<file path="src/rtl/pipeline_ctrl_pkg.sv">
// +--------------------------------------------------------------------+
// | pipe_pkg: shared FSM state and forwarding-select encodings for     |
// | pipeline_ctrl.                                                     |
// | Rev 1.0                                                            |
// +--------------------------------------------------------------------+
`default_nettype none

package pipe_pkg;

  typedef enum logic [1:0] {
    ST_RUN  = 2'b00,
    ST_WAIT = 2'b01,
    ST_HALT = 2'b10
  } state_e;

  localparam logic [1:0] FWD_RF  = 2'b00;
  localparam logic [1:0] FWD_WB  = 2'b01;
  localparam logic [1:0] FWD_MEM = 2'b10;

  // x0 is hard-wired zero, so it never takes a forwarded value.
  function automatic logic [1:0] fwd_select(
    input logic [4:0] rs,
    input logic [4:0] mem_rd,
    input logic       mem_we,
    input logic [4:0] wb_rd,
    input logic       wb_we
  );
    if (rs != 5'd0 && mem_we && mem_rd == rs) return FWD_MEM;
    if (rs != 5'd0 && wb_we && wb_rd == rs)   return FWD_WB;
    return FWD_RF;
  endfunction

endpackage

`default_nettype wire

</file>
<file path="src/rtl/pipeline_ctrl_if.sv">
// +--------------------------------------------------------------------+
// | pipeline_ctrl_if: decoder/hazard inputs and pipeline enables,      |
// | flushes and forwarding selects of pipeline_ctrl.                   |
// | Rev 1.0                                                            |
// +--------------------------------------------------------------------+
`default_nettype none

interface pipeline_ctrl_if;

  logic [4:0] id_rs1_i;
  logic [4:0] id_rs2_i;
  logic       id_use_rs1_i;
  logic       id_use_rs2_i;
  logic [4:0] ex_rs1_i;
  logic [4:0] ex_rs2_i;
  logic [4:0] ex_rd_i;
  logic       ex_mem_read_i;
  logic       ex_redirect_i;
  logic [4:0] mem_rd_i;
  logic       mem_reg_write_i;
  logic [4:0] wb_rd_i;
  logic       wb_reg_write_i;
  logic       dmem_req_i;
  logic       dmem_ready_i;
  logic       pc_we_o;
  logic       if_id_we_o;
  logic       id_ex_we_o;
  logic       ex_mem_we_o;
  logic       mem_wb_we_o;
  logic       if_id_flush_o;
  logic       id_ex_flush_o;
  logic [1:0] fwd_a_o;
  logic [1:0] fwd_b_o;
  logic       halted_o;
  logic [1:0] state_o;

  modport master (
    output id_rs1_i, id_rs2_i, id_use_rs1_i, id_use_rs2_i,
           ex_rs1_i, ex_rs2_i, ex_rd_i, ex_mem_read_i, ex_redirect_i,
           mem_rd_i, mem_reg_write_i, wb_rd_i, wb_reg_write_i,
           dmem_req_i, dmem_ready_i,
    input  pc_we_o, if_id_we_o, id_ex_we_o, ex_mem_we_o, mem_wb_we_o,
           if_id_flush_o, id_ex_flush_o, fwd_a_o, fwd_b_o, halted_o, state_o
  );

  modport slave (
    input  id_rs1_i, id_rs2_i, id_use_rs1_i, id_use_rs2_i,
           ex_rs1_i, ex_rs2_i, ex_rd_i, ex_mem_read_i, ex_redirect_i,
           mem_rd_i, mem_reg_write_i, wb_rd_i, wb_reg_write_i,
           dmem_req_i, dmem_ready_i,
    output pc_we_o, if_id_we_o, id_ex_we_o, ex_mem_we_o, mem_wb_we_o,
           if_id_flush_o, id_ex_flush_o, fwd_a_o, fwd_b_o, halted_o, state_o
  );

endinterface

`default_nettype wire

</file>
<file path="src/rtl/fwd_unit.sv">
// +--------------------------------------------------------------------+
// | fwd_unit: combinational EX operand forwarding selects, MEM stage   |
// | has priority over WB.                                              |
// | Rev 1.0                                                            |
// +--------------------------------------------------------------------+
`default_nettype none

module fwd_unit
  import pipe_pkg::*;
(
  input  logic [4:0] ex_rs1,
  input  logic [4:0] ex_rs2,
  input  logic [4:0] mem_rd,
  input  logic       mem_reg_write,
  input  logic [4:0] wb_rd,
  input  logic       wb_reg_write,
  output logic [1:0] fwd_a,
  output logic [1:0] fwd_b
);

  assign fwd_a = fwd_select(ex_rs1, mem_rd, mem_reg_write, wb_rd, wb_reg_write);
  assign fwd_b = fwd_select(ex_rs2, mem_rd, mem_reg_write, wb_rd, wb_reg_write);

endmodule

`default_nettype wire

</file>
<file path="src/rtl/pipeline_ctrl.sv">
// +--------------------------------------------------------------------+
// | pipeline_ctrl: 5-stage RV32I hazard/sequencing controller with     |
// | memory-wait FSM and timeout halt. Optional counters: PIPE_PERF_CNT_EN|
// | Rev 1.0                                                            |
// +--------------------------------------------------------------------+
`default_nettype none

module pipeline_ctrl
  import pipe_pkg::*;
#(
  parameter int MAX_WAIT = 15,
  parameter int WAIT_W   = 8,
  parameter int CNT_W    = 32
) (
  input  logic             clk_i,
  input  logic             reset_ni,
  pipeline_ctrl_if.slave   bus
`ifdef PIPE_PERF_CNT_EN
  ,
  output logic [CNT_W-1:0] stall_cnt_o,
  output logic [CNT_W-1:0] flush_cnt_o
`endif
);

  state_e            r_state, w_state_nxt;
  logic [WAIT_W-1:0] r_wait_cnt, w_wait_cnt_nxt;
  logic              w_luh, w_service;
  logic              w_pc_we, w_if_id_we, w_id_ex_we, w_ex_mem_we, w_mem_wb_we;
  logic              w_if_id_flush, w_id_ex_flush;
  logic [1:0]        w_fwd_a, w_fwd_b;

  fwd_unit u_fwd (
    .ex_rs1        (bus.ex_rs1_i),
    .ex_rs2        (bus.ex_rs2_i),
    .mem_rd        (bus.mem_rd_i),
    .mem_reg_write (bus.mem_reg_write_i),
    .wb_rd         (bus.wb_rd_i),
    .wb_reg_write  (bus.wb_reg_write_i),
    .fwd_a         (w_fwd_a),
    .fwd_b         (w_fwd_b)
  );

  assign w_luh = bus.ex_mem_read_i && (bus.ex_rd_i != 5'd0) &&
                 ((bus.id_use_rs1_i && bus.id_rs1_i == bus.ex_rd_i) ||
                  (bus.id_use_rs2_i && bus.id_rs2_i == bus.ex_rd_i));

  always_ff @(posedge clk_i or negedge reset_ni) begin
    if (!reset_ni) begin
      r_state    <= ST_RUN;
      r_wait_cnt <= '0;
    end else begin
      r_state    <= w_state_nxt;
      r_wait_cnt <= w_wait_cnt_nxt;
    end
  end

  always_comb begin
    w_state_nxt    = r_state;
    w_wait_cnt_nxt = r_wait_cnt;
    w_service      = 1'b0;
    w_pc_we        = 1'b0;
    w_if_id_we     = 1'b0;
    w_id_ex_we     = 1'b0;
    w_ex_mem_we    = 1'b0;
    w_mem_wb_we    = 1'b0;
    w_if_id_flush  = 1'b0;
    w_id_ex_flush  = 1'b0;

    case (r_state)
      ST_RUN: begin
        if (bus.dmem_req_i && !bus.dmem_ready_i) begin
          w_state_nxt    = ST_WAIT;
          w_wait_cnt_nxt = WAIT_W'(1);
        end else begin
          w_service = 1'b1;
        end
      end
      ST_WAIT: begin
        if (bus.dmem_ready_i) begin
          w_service      = 1'b1;
          w_state_nxt    = ST_RUN;
          w_wait_cnt_nxt = '0;
        end else if (r_wait_cnt == WAIT_W'(MAX_WAIT)) begin
          w_state_nxt = ST_HALT;
        end else begin
          w_wait_cnt_nxt = r_wait_cnt + WAIT_W'(1);
        end
      end
      ST_HALT: ;
      default: w_state_nxt = ST_RUN;
    endcase

    // Redirect squashes the ID instruction, so it wins over a load-use stall.
    if (w_service) begin
      w_ex_mem_we = 1'b1;
      w_mem_wb_we = 1'b1;
      w_id_ex_we  = 1'b1;
      if (bus.ex_redirect_i) begin
        w_pc_we       = 1'b1;
        w_if_id_we    = 1'b1;
        w_if_id_flush = 1'b1;
        w_id_ex_flush = 1'b1;
      end else if (w_luh) begin
        w_id_ex_flush = 1'b1;
      end else begin
        w_pc_we    = 1'b1;
        w_if_id_we = 1'b1;
      end
    end

    if (!reset_ni) begin
      w_pc_we       = 1'b0;
      w_if_id_we    = 1'b0;
      w_id_ex_we    = 1'b0;
      w_ex_mem_we   = 1'b0;
      w_mem_wb_we   = 1'b0;
      w_if_id_flush = 1'b1;
      w_id_ex_flush = 1'b1;
    end
  end

  assign bus.pc_we_o       = w_pc_we;
  assign bus.if_id_we_o    = w_if_id_we;
  assign bus.id_ex_we_o    = w_id_ex_we;
  assign bus.ex_mem_we_o   = w_ex_mem_we;
  assign bus.mem_wb_we_o   = w_mem_wb_we;
  assign bus.if_id_flush_o = w_if_id_flush;
  assign bus.id_ex_flush_o = w_id_ex_flush;
  assign bus.fwd_a_o       = reset_ni ? w_fwd_a : FWD_RF;
  assign bus.fwd_b_o       = reset_ni ? w_fwd_b : FWD_RF;
  assign bus.halted_o      = (r_state == ST_HALT);
  assign bus.state_o       = r_state;

`ifdef PIPE_PERF_CNT_EN
  logic [CNT_W-1:0] r_stall_cnt, r_flush_cnt;

  always_ff @(posedge clk_i or negedge reset_ni) begin
    if (!reset_ni) begin
      r_stall_cnt <= '0;
      r_flush_cnt <= '0;
    end else begin
      if (!w_pc_we && r_state != ST_HALT) r_stall_cnt <= r_stall_cnt + CNT_W'(1);
      if (w_if_id_flush)                  r_flush_cnt <= r_flush_cnt + CNT_W'(1);
    end
  end

  assign stall_cnt_o = r_stall_cnt;
  assign flush_cnt_o = r_flush_cnt;
`endif

endmodule

`default_nettype wire

</file>
<file path="src/flat_wrapper.sv">
// flat-port wrapper written by rule: the top's interface ports become plain ports
module pipeline_ctrl_flat import pipe_pkg::*;
#(
  parameter int MAX_WAIT = 15,
  parameter int WAIT_W   = 8,
  parameter int CNT_W    = 32
)
  (clk_i, reset_ni, bus_id_rs1_i, bus_id_rs2_i, bus_id_use_rs1_i, bus_id_use_rs2_i, bus_ex_rs1_i, bus_ex_rs2_i, bus_ex_rd_i, bus_ex_mem_read_i, bus_ex_redirect_i, bus_mem_rd_i, bus_mem_reg_write_i, bus_wb_rd_i, bus_wb_reg_write_i, bus_dmem_req_i, bus_dmem_ready_i, bus_pc_we_o, bus_if_id_we_o, bus_id_ex_we_o, bus_ex_mem_we_o, bus_mem_wb_we_o, bus_if_id_flush_o, bus_id_ex_flush_o, bus_fwd_a_o, bus_fwd_b_o, bus_halted_o, bus_state_o);
  pipeline_ctrl_if bus_i ();
  input  logic clk_i;
  input  logic reset_ni;
  input wire logic [$bits(bus_i.id_rs1_i)-1:0] bus_id_rs1_i;
  input wire logic [$bits(bus_i.id_rs2_i)-1:0] bus_id_rs2_i;
  input wire logic [$bits(bus_i.id_use_rs1_i)-1:0] bus_id_use_rs1_i;
  input wire logic [$bits(bus_i.id_use_rs2_i)-1:0] bus_id_use_rs2_i;
  input wire logic [$bits(bus_i.ex_rs1_i)-1:0] bus_ex_rs1_i;
  input wire logic [$bits(bus_i.ex_rs2_i)-1:0] bus_ex_rs2_i;
  input wire logic [$bits(bus_i.ex_rd_i)-1:0] bus_ex_rd_i;
  input wire logic [$bits(bus_i.ex_mem_read_i)-1:0] bus_ex_mem_read_i;
  input wire logic [$bits(bus_i.ex_redirect_i)-1:0] bus_ex_redirect_i;
  input wire logic [$bits(bus_i.mem_rd_i)-1:0] bus_mem_rd_i;
  input wire logic [$bits(bus_i.mem_reg_write_i)-1:0] bus_mem_reg_write_i;
  input wire logic [$bits(bus_i.wb_rd_i)-1:0] bus_wb_rd_i;
  input wire logic [$bits(bus_i.wb_reg_write_i)-1:0] bus_wb_reg_write_i;
  input wire logic [$bits(bus_i.dmem_req_i)-1:0] bus_dmem_req_i;
  input wire logic [$bits(bus_i.dmem_ready_i)-1:0] bus_dmem_ready_i;
  output wire logic [$bits(bus_i.pc_we_o)-1:0] bus_pc_we_o;
  output wire logic [$bits(bus_i.if_id_we_o)-1:0] bus_if_id_we_o;
  output wire logic [$bits(bus_i.id_ex_we_o)-1:0] bus_id_ex_we_o;
  output wire logic [$bits(bus_i.ex_mem_we_o)-1:0] bus_ex_mem_we_o;
  output wire logic [$bits(bus_i.mem_wb_we_o)-1:0] bus_mem_wb_we_o;
  output wire logic [$bits(bus_i.if_id_flush_o)-1:0] bus_if_id_flush_o;
  output wire logic [$bits(bus_i.id_ex_flush_o)-1:0] bus_id_ex_flush_o;
  output wire logic [$bits(bus_i.fwd_a_o)-1:0] bus_fwd_a_o;
  output wire logic [$bits(bus_i.fwd_b_o)-1:0] bus_fwd_b_o;
  output wire logic [$bits(bus_i.halted_o)-1:0] bus_halted_o;
  output wire logic [$bits(bus_i.state_o)-1:0] bus_state_o;
  assign bus_i.id_rs1_i = bus_id_rs1_i;
  assign bus_i.id_rs2_i = bus_id_rs2_i;
  assign bus_i.id_use_rs1_i = bus_id_use_rs1_i;
  assign bus_i.id_use_rs2_i = bus_id_use_rs2_i;
  assign bus_i.ex_rs1_i = bus_ex_rs1_i;
  assign bus_i.ex_rs2_i = bus_ex_rs2_i;
  assign bus_i.ex_rd_i = bus_ex_rd_i;
  assign bus_i.ex_mem_read_i = bus_ex_mem_read_i;
  assign bus_i.ex_redirect_i = bus_ex_redirect_i;
  assign bus_i.mem_rd_i = bus_mem_rd_i;
  assign bus_i.mem_reg_write_i = bus_mem_reg_write_i;
  assign bus_i.wb_rd_i = bus_wb_rd_i;
  assign bus_i.wb_reg_write_i = bus_wb_reg_write_i;
  assign bus_i.dmem_req_i = bus_dmem_req_i;
  assign bus_i.dmem_ready_i = bus_dmem_ready_i;
  assign bus_pc_we_o = bus_i.pc_we_o;
  assign bus_if_id_we_o = bus_i.if_id_we_o;
  assign bus_id_ex_we_o = bus_i.id_ex_we_o;
  assign bus_ex_mem_we_o = bus_i.ex_mem_we_o;
  assign bus_mem_wb_we_o = bus_i.mem_wb_we_o;
  assign bus_if_id_flush_o = bus_i.if_id_flush_o;
  assign bus_id_ex_flush_o = bus_i.id_ex_flush_o;
  assign bus_fwd_a_o = bus_i.fwd_a_o;
  assign bus_fwd_b_o = bus_i.fwd_b_o;
  assign bus_halted_o = bus_i.halted_o;
  assign bus_state_o = bus_i.state_o;
  pipeline_ctrl #(.MAX_WAIT(MAX_WAIT), .WAIT_W(WAIT_W), .CNT_W(CNT_W)) u_core (.clk_i(clk_i), .reset_ni(reset_ni), .bus(bus_i));
endmodule
</file>
<file path="config.mk">
export PLATFORM = ihp-sg13g2
export DESIGN_NAME = pipeline_ctrl_flat
export DESIGN_NICKNAME = d
export VERILOG_FILES = /design/src/rtl/pipeline_ctrl_pkg.sv /design/src/rtl/pipeline_ctrl_if.sv /design/src/rtl/fwd_unit.sv /design/src/rtl/pipeline_ctrl.sv /design/src/flat_wrapper.sv
export SDC_FILE = /design/constraint.sdc
export NUM_CORES = 1
export LEC_CHECK = 0
export BUFFER_PORTS_ARGS = -buffer_cell sg13g2_buf_2
export CAP_MARGIN = 20
export CORE_AREA = 25 25 88 91
export DETAILED_ROUTE_END_ITERATION = 8
export DIE_AREA = 0 0 113 116
export PLACE_DENSITY_LB_ADDON = 0.2
export SETUP_SLACK_MARGIN = 0.1
export SLEW_MARGIN = 20
export SYNTH_ARGS = -nofsm -noshare
export SYNTH_HDL_FRONTEND = slang
export SYNTH_SLANG_ARGS = --single-unit
export TNS_END_PERCENT = 20
</file>
<file path="constraint.sdc">
create_clock -name clk_i -period 1.29 [get_ports clk_i]
set_input_delay 0.129 -clock clk_i [delete_from_list [all_inputs] [get_ports clk_i]]
set_output_delay 0.129 -clock clk_i [all_outputs]
set_load 0.1 [all_outputs]
</file>
Word-level counts from Yosys, hierarchy flattened

Cells that the tools add are included.
Widths: inputs -> output; s select.

Flip-flop bits (word level): 10
Bits in latches: 0
Bits in writable memories: 0
Memory bits (read-only): 0
Input bits: 45
Output and inout bits: 14
Word-level logic and storage cells: 78
Memories: 0

Add/sub/neg operators: 1
Multipliers: 0
Div/mod/pow operators: 0
Magnitude comparators: 0
Eq/ne operators: 12
Shifts and indexed selects: 0
Multiplexer cells: 40
Bitwise logic cells: 1
Reductions and logical operators: 22

Operator list:

| operator            | number |
|---|---|
| $eq 5x5->1          | 6 |
| $mux 2              | 13 |
| $mux 8              | 3 |
| $mux 1              | 21 |
| $pmux 8 s2          | 1 |
| $reduce_bool 5->1   | 3 |
| $logic_and 1x1->1   | 13 |
| $add 8x1->8 const B | 1 |
| $eq 8x4->1 const B  | 1 |
| $pmux 2 s3          | 1 |
| $reduce_and 3->1    | 2 |
| $ne 3x2->1 const B  | 1 |
| $ne 3x3->1 const B  | 1 |
| $eq 2x1->1 const B  | 1 |
| $eq 2x2->1 const B  | 1 |
| $logic_not 2->1     | 1 |
| $ne 2x1->1 const B  | 1 |
| $pmux 1 s2          | 1 |
| $reduce_bool 2->1   | 1 |
| $logic_not 1->1     | 1 |
| $logic_or 1x1->1    | 1 |
| $not 1->1           | 1 |

Longest topological paths before layout

Word-level depth: 8
Depth in mapped cells: 7
Gate-level depth less buffers: 5

Hierarchy

Synthesis repeated with hierarchy kept, for this count alone.

Cell total of the unflattened synthesis: 123
Area, all modules: 1798.1 um^2

By module, submodules not included:

| module        | instances | cells an instance | area an instance (um^2) | sequential area each (um^2) |
|---|---|---|---|---|
| pipeline_ctrl | 1         | 89                | 1293.7                  | 489.9 |
| fwd_unit      | 1         | 34                | 504.4                   | 0.0 |

Least setup slack after synthesis

No wires, ideal clock.

Kind: register to output
From: reg u_core.r_state[0], in the netlist u_core.bus.state_o[0]
To: out bus_pc_we_o
Arrival time: 1900 ps
Required time: 1161 ps
Setup slack: -739 ps
Stages on the path, launching flop included: 7
Buffers on the path: 1
Cells stage by stage: dfrbpq_1 -> nor2_1 -> nor2_1 -> nor2_1 -> nand2_1 -> a21oi_1 -> buf_1

Cells in the longest elaborated chain, start to end: 4
Elaborated cells on any way between the ends: 5
Those cells by class: eq/ne: 1; mux: 3; reduce/logical: 1

Ends and longest elaborated chain:

| item                                                 | line                | RTL |
|---|---|---|
| start: declaration                                   | pipeline_ctrl.sv:25 | `state_e r_state, w_state_nxt;` |
| start signal: assignment                             | pipeline_ctrl.sv:52 | `r_state <= w_state_nxt;` |
| $eq 2x1->1 / $logic_not 2->1 (equally long branches) | pipeline_ctrl.sv:69 | `case (r_state)` |
| $pmux 1 s2 *                                         | pipeline_ctrl.sv:69 |  |
| $mux 1 * (2 in a row)                                | -                   |  |
| end: declaration                                     | flat_wrapper.sv:27  | `output wire logic [$bits(bus_i.pc_we_o)-1:0] bus_pc_we_o;` |

Every way passes the cells marked *; elsewhere a longest branch is shown, timed or not.

Final worst setup path

From: in bus_ex_rs1_i[2]
To: out bus_fwd_a_o[1]

Cells in the longest elaborated chain, start to end: 8
Elaborated cells on any way between the ends: 14
Those cells by class: eq/ne: 2; mux: 7; reduce/logical: 5

Ends and longest elaborated chain:

| item                           | line                                             | RTL |
|---|---|---|
| start: declaration             | flat_wrapper.sv:16                               | `input wire logic [$bits(bus_i.ex_rs1_i)-1:0] bus_ex_rs1_i;` |
| $reduce_bool 5->1              | pipeline_ctrl_pkg.sv:28, pipeline_ctrl_pkg.sv:29 |  |
| $logic_and 1x1->1 (2 in a row) | pipeline_ctrl_pkg.sv:29                          | `if (rs != 5'd0 && wb_we && wb_rd == rs) return FWD_WB;` |
| $mux 1 (2 in a row)            | pipeline_ctrl_pkg.sv:29                          |  |
| $mux 2                         | pipeline_ctrl_pkg.sv:30                          | `return FWD_RF;` |
| $mux 2 *                       | pipeline_ctrl_pkg.sv:29                          |  |
| $mux 2 *                       | pipeline_ctrl.sv:129                             | `assign bus.fwd_a_o = reset_ni ? w_fwd_a : FWD_RF;` |
| end: declaration               | flat_wrapper.sv:34                               | `output wire logic [$bits(bus_i.fwd_a_o)-1:0] bus_fwd_a_o;` |

Every way passes the cells marked *; elsewhere a longest branch is shown, timed or not. The select of a mux whose other input is x is not followed.

==> results by group <==
Status
  – Status: complete, no violations

Critical path
  – Critical path class: in -> out
  – Crit path buffers/inverters: 2
  – Critical path arrival: about 1000 ps
  – Worst path top cell family by delay: simple AND/OR/NAND/NOR gates
  – Startpoint Class: primary input
  – Crit Path Max Fanout: 3
  – Flop-to-flop setup slack: between 200 and 300 ps
  – CP Data Required Time: roughly 1200 ps
  – Slowest cell on crit path: nor4_2
  – Setup crit end kind: output pin
  – Crit-path cells: buf_2 -> xnor2_1 -> nand4_1 -> nor4_2 -> and2_1 -> buf_4
  – Max incr delay on CP: 210 ps

Worst hold path
  – Hold crit path type: in -> reg

Global routing
  – Antenna violations before repair: 0
  – Largest net degree at the start of global routing: 9
  – Global-route wire length before repair: between 7 and 8 mm
  – Vias in the first global route: around 1.2k
  – GR Util All Layers: 0.05260
  – Gr ovfl total: 0

Pwr
  – Share of power burned in combinational logic: 0.322
  – P_int: 590.6 uW
  – Net Sw Power: 234.2 uW
  – VDD IR-drop max: 2.989 mV
  – Pleak: around 110 nW
  – Sw frac: 0.2839
  – PnR Total Power: 824.9 uW
  – Power Density: 335.0 nW/um^2
  – Clock power frac: 0.148
  – Share of power burned in registers: 0.531

Finish
  – Layout area overhead: 36.66%
  – Post-route cell area: 2462 um^2
  – # diodes: 0
  – Final net count: between 200 and 250
  – Commonest cells after routing, fill and taps aside: buf_2 (57), xnor2_1 (18), o21ai_1 (14)
  – Proportion of layout cells with a drive suffix above 1: 0.4301
  – Filler cells: about 220
  – Most common library cell in the layout ignoring fill and taps: buf_2

Clock tree
  – H-tree levels: 1
  – CTS Hold Bufs: 0
  – CTS Buf Count: 3
  – Worst skew pair latency: between 150 and 200 ps
  – Clk buf depth: 2
  – Clk sinks: 10
  – Clk slew on worst S/H paths: approximately 60 ps
  – CTS tree: built
  – Root buffer cell: buf_2

Place
  – Placed wire-length estimate: 4.377 mm
  – IO Port Bufs: between 50 and 60
  – Post-DP Area: around 2400 um^2
  – Routability cong.: roughly 0.58

Route
  – # DRC: 0
  – DR iter-0 viols: between 90 and 100
  – Routed WL per cell: 25.70 um
  – WL final: slightly below 5 mm
  – ANT nets after route: 0
  – Average vias per placed instance: around 5.6
  – Drt first pass iters: 4
  – Vias: around 1.1k

Die
  – Initial Utilization: 0.4493
  – Core Area: about 4000 um^2
  – Top Ports: 59
  – Site Rows: 17
  – Die ar.: ~13000 um^2
  – Die Y: approximately 120 um
  – Die X: 113 um
  – N_taps: 0

Flow run
  – Max-cap violation count: 0

Timing
  – Final setup viols: 0
  – Final Max Tran Viols: 0
  – Post-route minimum period: 1138 ps
  – Setup tns final: 0 ps
  – Final hold viol count: 0
  – RSZ-0062 raised after global routing: true
  – Slew Limit Headroom: 0.9091
  – Fmax: between 800 and 900 MHz
  – Max-fanout violation count: 0
  – Post-Route Skew: just over 5 ps
  – Period utilization: 0.8822
  – Transition time of the tightest slew-check pin: about 230 ps

Yosys
  – Mean post-synth cell area: between 10 and 15 um^2
  – Netlist Area Pre-Place: around 1800 um^2
  – Cells after Synth: 132
  – Synth unique cells: 24
  – Yosys reg bits: 10
  – Post-synthesis net count: 177
  – Yosys warns: 1
  – Seq/Total Area, Yosys: 0.2719
## final timing paths
check                                     start               endpoint  depth (start not counted)
min in group asynchronous              reset_ni   u_core.r_wait_cnt[1]                          2
hold / removal                 bus_dmem_ready_i   u_core.r_wait_cnt[0]                          2
max in group asynchronous              reset_ni  u_core.bus.state_o[0]                          3
hold reg to reg            u_core.r_wait_cnt[3]   u_core.r_wait_cnt[3]                          1
setup / recovery                bus_ex_rs1_i[2]         bus_fwd_a_o[1]                          6
setup reg to reg           u_core.r_wait_cnt[2]   u_core.r_wait_cnt[7]                          6
## Yosys cell counts
library cell	instances	area share
a21o_1	5	0.035
a21o_2	1	0.0081
a21oi_1	5	0.025
a22oi_1	1	0.0060
and2_1	6	0.030
and3_2	1	0.0070
and4_1	1	0.0081
buf_1	3	0.012
buf_8	2	0.026
dfrbpq_1	10	0.27
inv_1	6	0.018
nand2_1	5	0.020
nand2b_1	5	0.025
nand3_1	6	0.030
nand4_1	6	0.036
nor2_1	9	0.036
nor2b_1	3	0.015
nor3_1	3	0.015
nor4_1	8	0.048
o21ai_1	14	0.070
or2_1	1	0.0050
or4_1	1	0.0081
xnor2_1	18	0.15
xor2_1	12	0.097
## registers in the layout (all words and copies together), names as in the netlist
signal,count
u_core.bus.state_o,2
u_core.r_wait_cnt,8
## metrics by stage
stage | hold WS, ps | std cells | utilization | worst slack [ps]
final | 148.1 | 193 | 0.6140 | 152.0
after global routing | 153.3 | 193 | 0.6140 | 70.51
after CTS | 141.9 | 193 | 0.6059 | 100.2
after detailed placement | 296.4 | 189 | 0.5959 | 75.53
after global placement | 286.1 | 189 | 0.5959 | 128.4
after floorplan | 210.8 | 132 | - | -9.344
## timing repair
item | CTS | global route
gates resized for setup | 1 | 5
endpoints found under the setup margin | 1 | 4
setup buffers | 0 | 0
gates cloned | 0 | 0
pin swaps | 0 | 0
## cell families after synthesis
| group | count (synthesis) | share of synthesized area |
|---|---|---|
| AND/OR/NAND/NOR | 55 | 0.2850 |
| buffers and inverters | 11 | 0.05640 |
| XOR/XNOR | 30 | 0.2417 |
| flip-flops | 10 | 0.2719 |
| AO/OA/AOI/OAI | 26 | 0.1450 |
## power groups by stage
stage | clock, mW | combinational, mW | sequential (mW)
3_3_place_gp | 0 | 0.250 | 0.445
3_5_place_dp | 0 | 0.257 | 0.445
5_1_grt | 0.141 | 0.283 | 0.438
4_1_cts | 0.127 | 0.259 | 0.437
2_1_floorplan | 0 | 0.158 | 0.453
6_report | 0.122 | 0.265 | 0.438
## per-layer routing
layer   wire (um)  vias up  global-route usage
Metal1          -      587                   -
Metal5          0        -                   0
Metal2       2718      477              0.1322
Metal3       2131       26             0.08287
Metal4        111        0                   0
## final cells by class
| cell class | count | area [um^2] | area share |
|---|---|---|---|
| repair buffers | 62 | 577.0 | 0.2343 |
| flip-flops and latches | 10 | 493.5 | 0.2004 |
| inverters | 6 | 34.47 | 0.01400 |
| clock buffers | 4 | 34.47 | 0.01400 |
| multi-input cells | 111 | 1323 | 0.5372 |
Note: power is estimated with default switching activity, not from simulation.
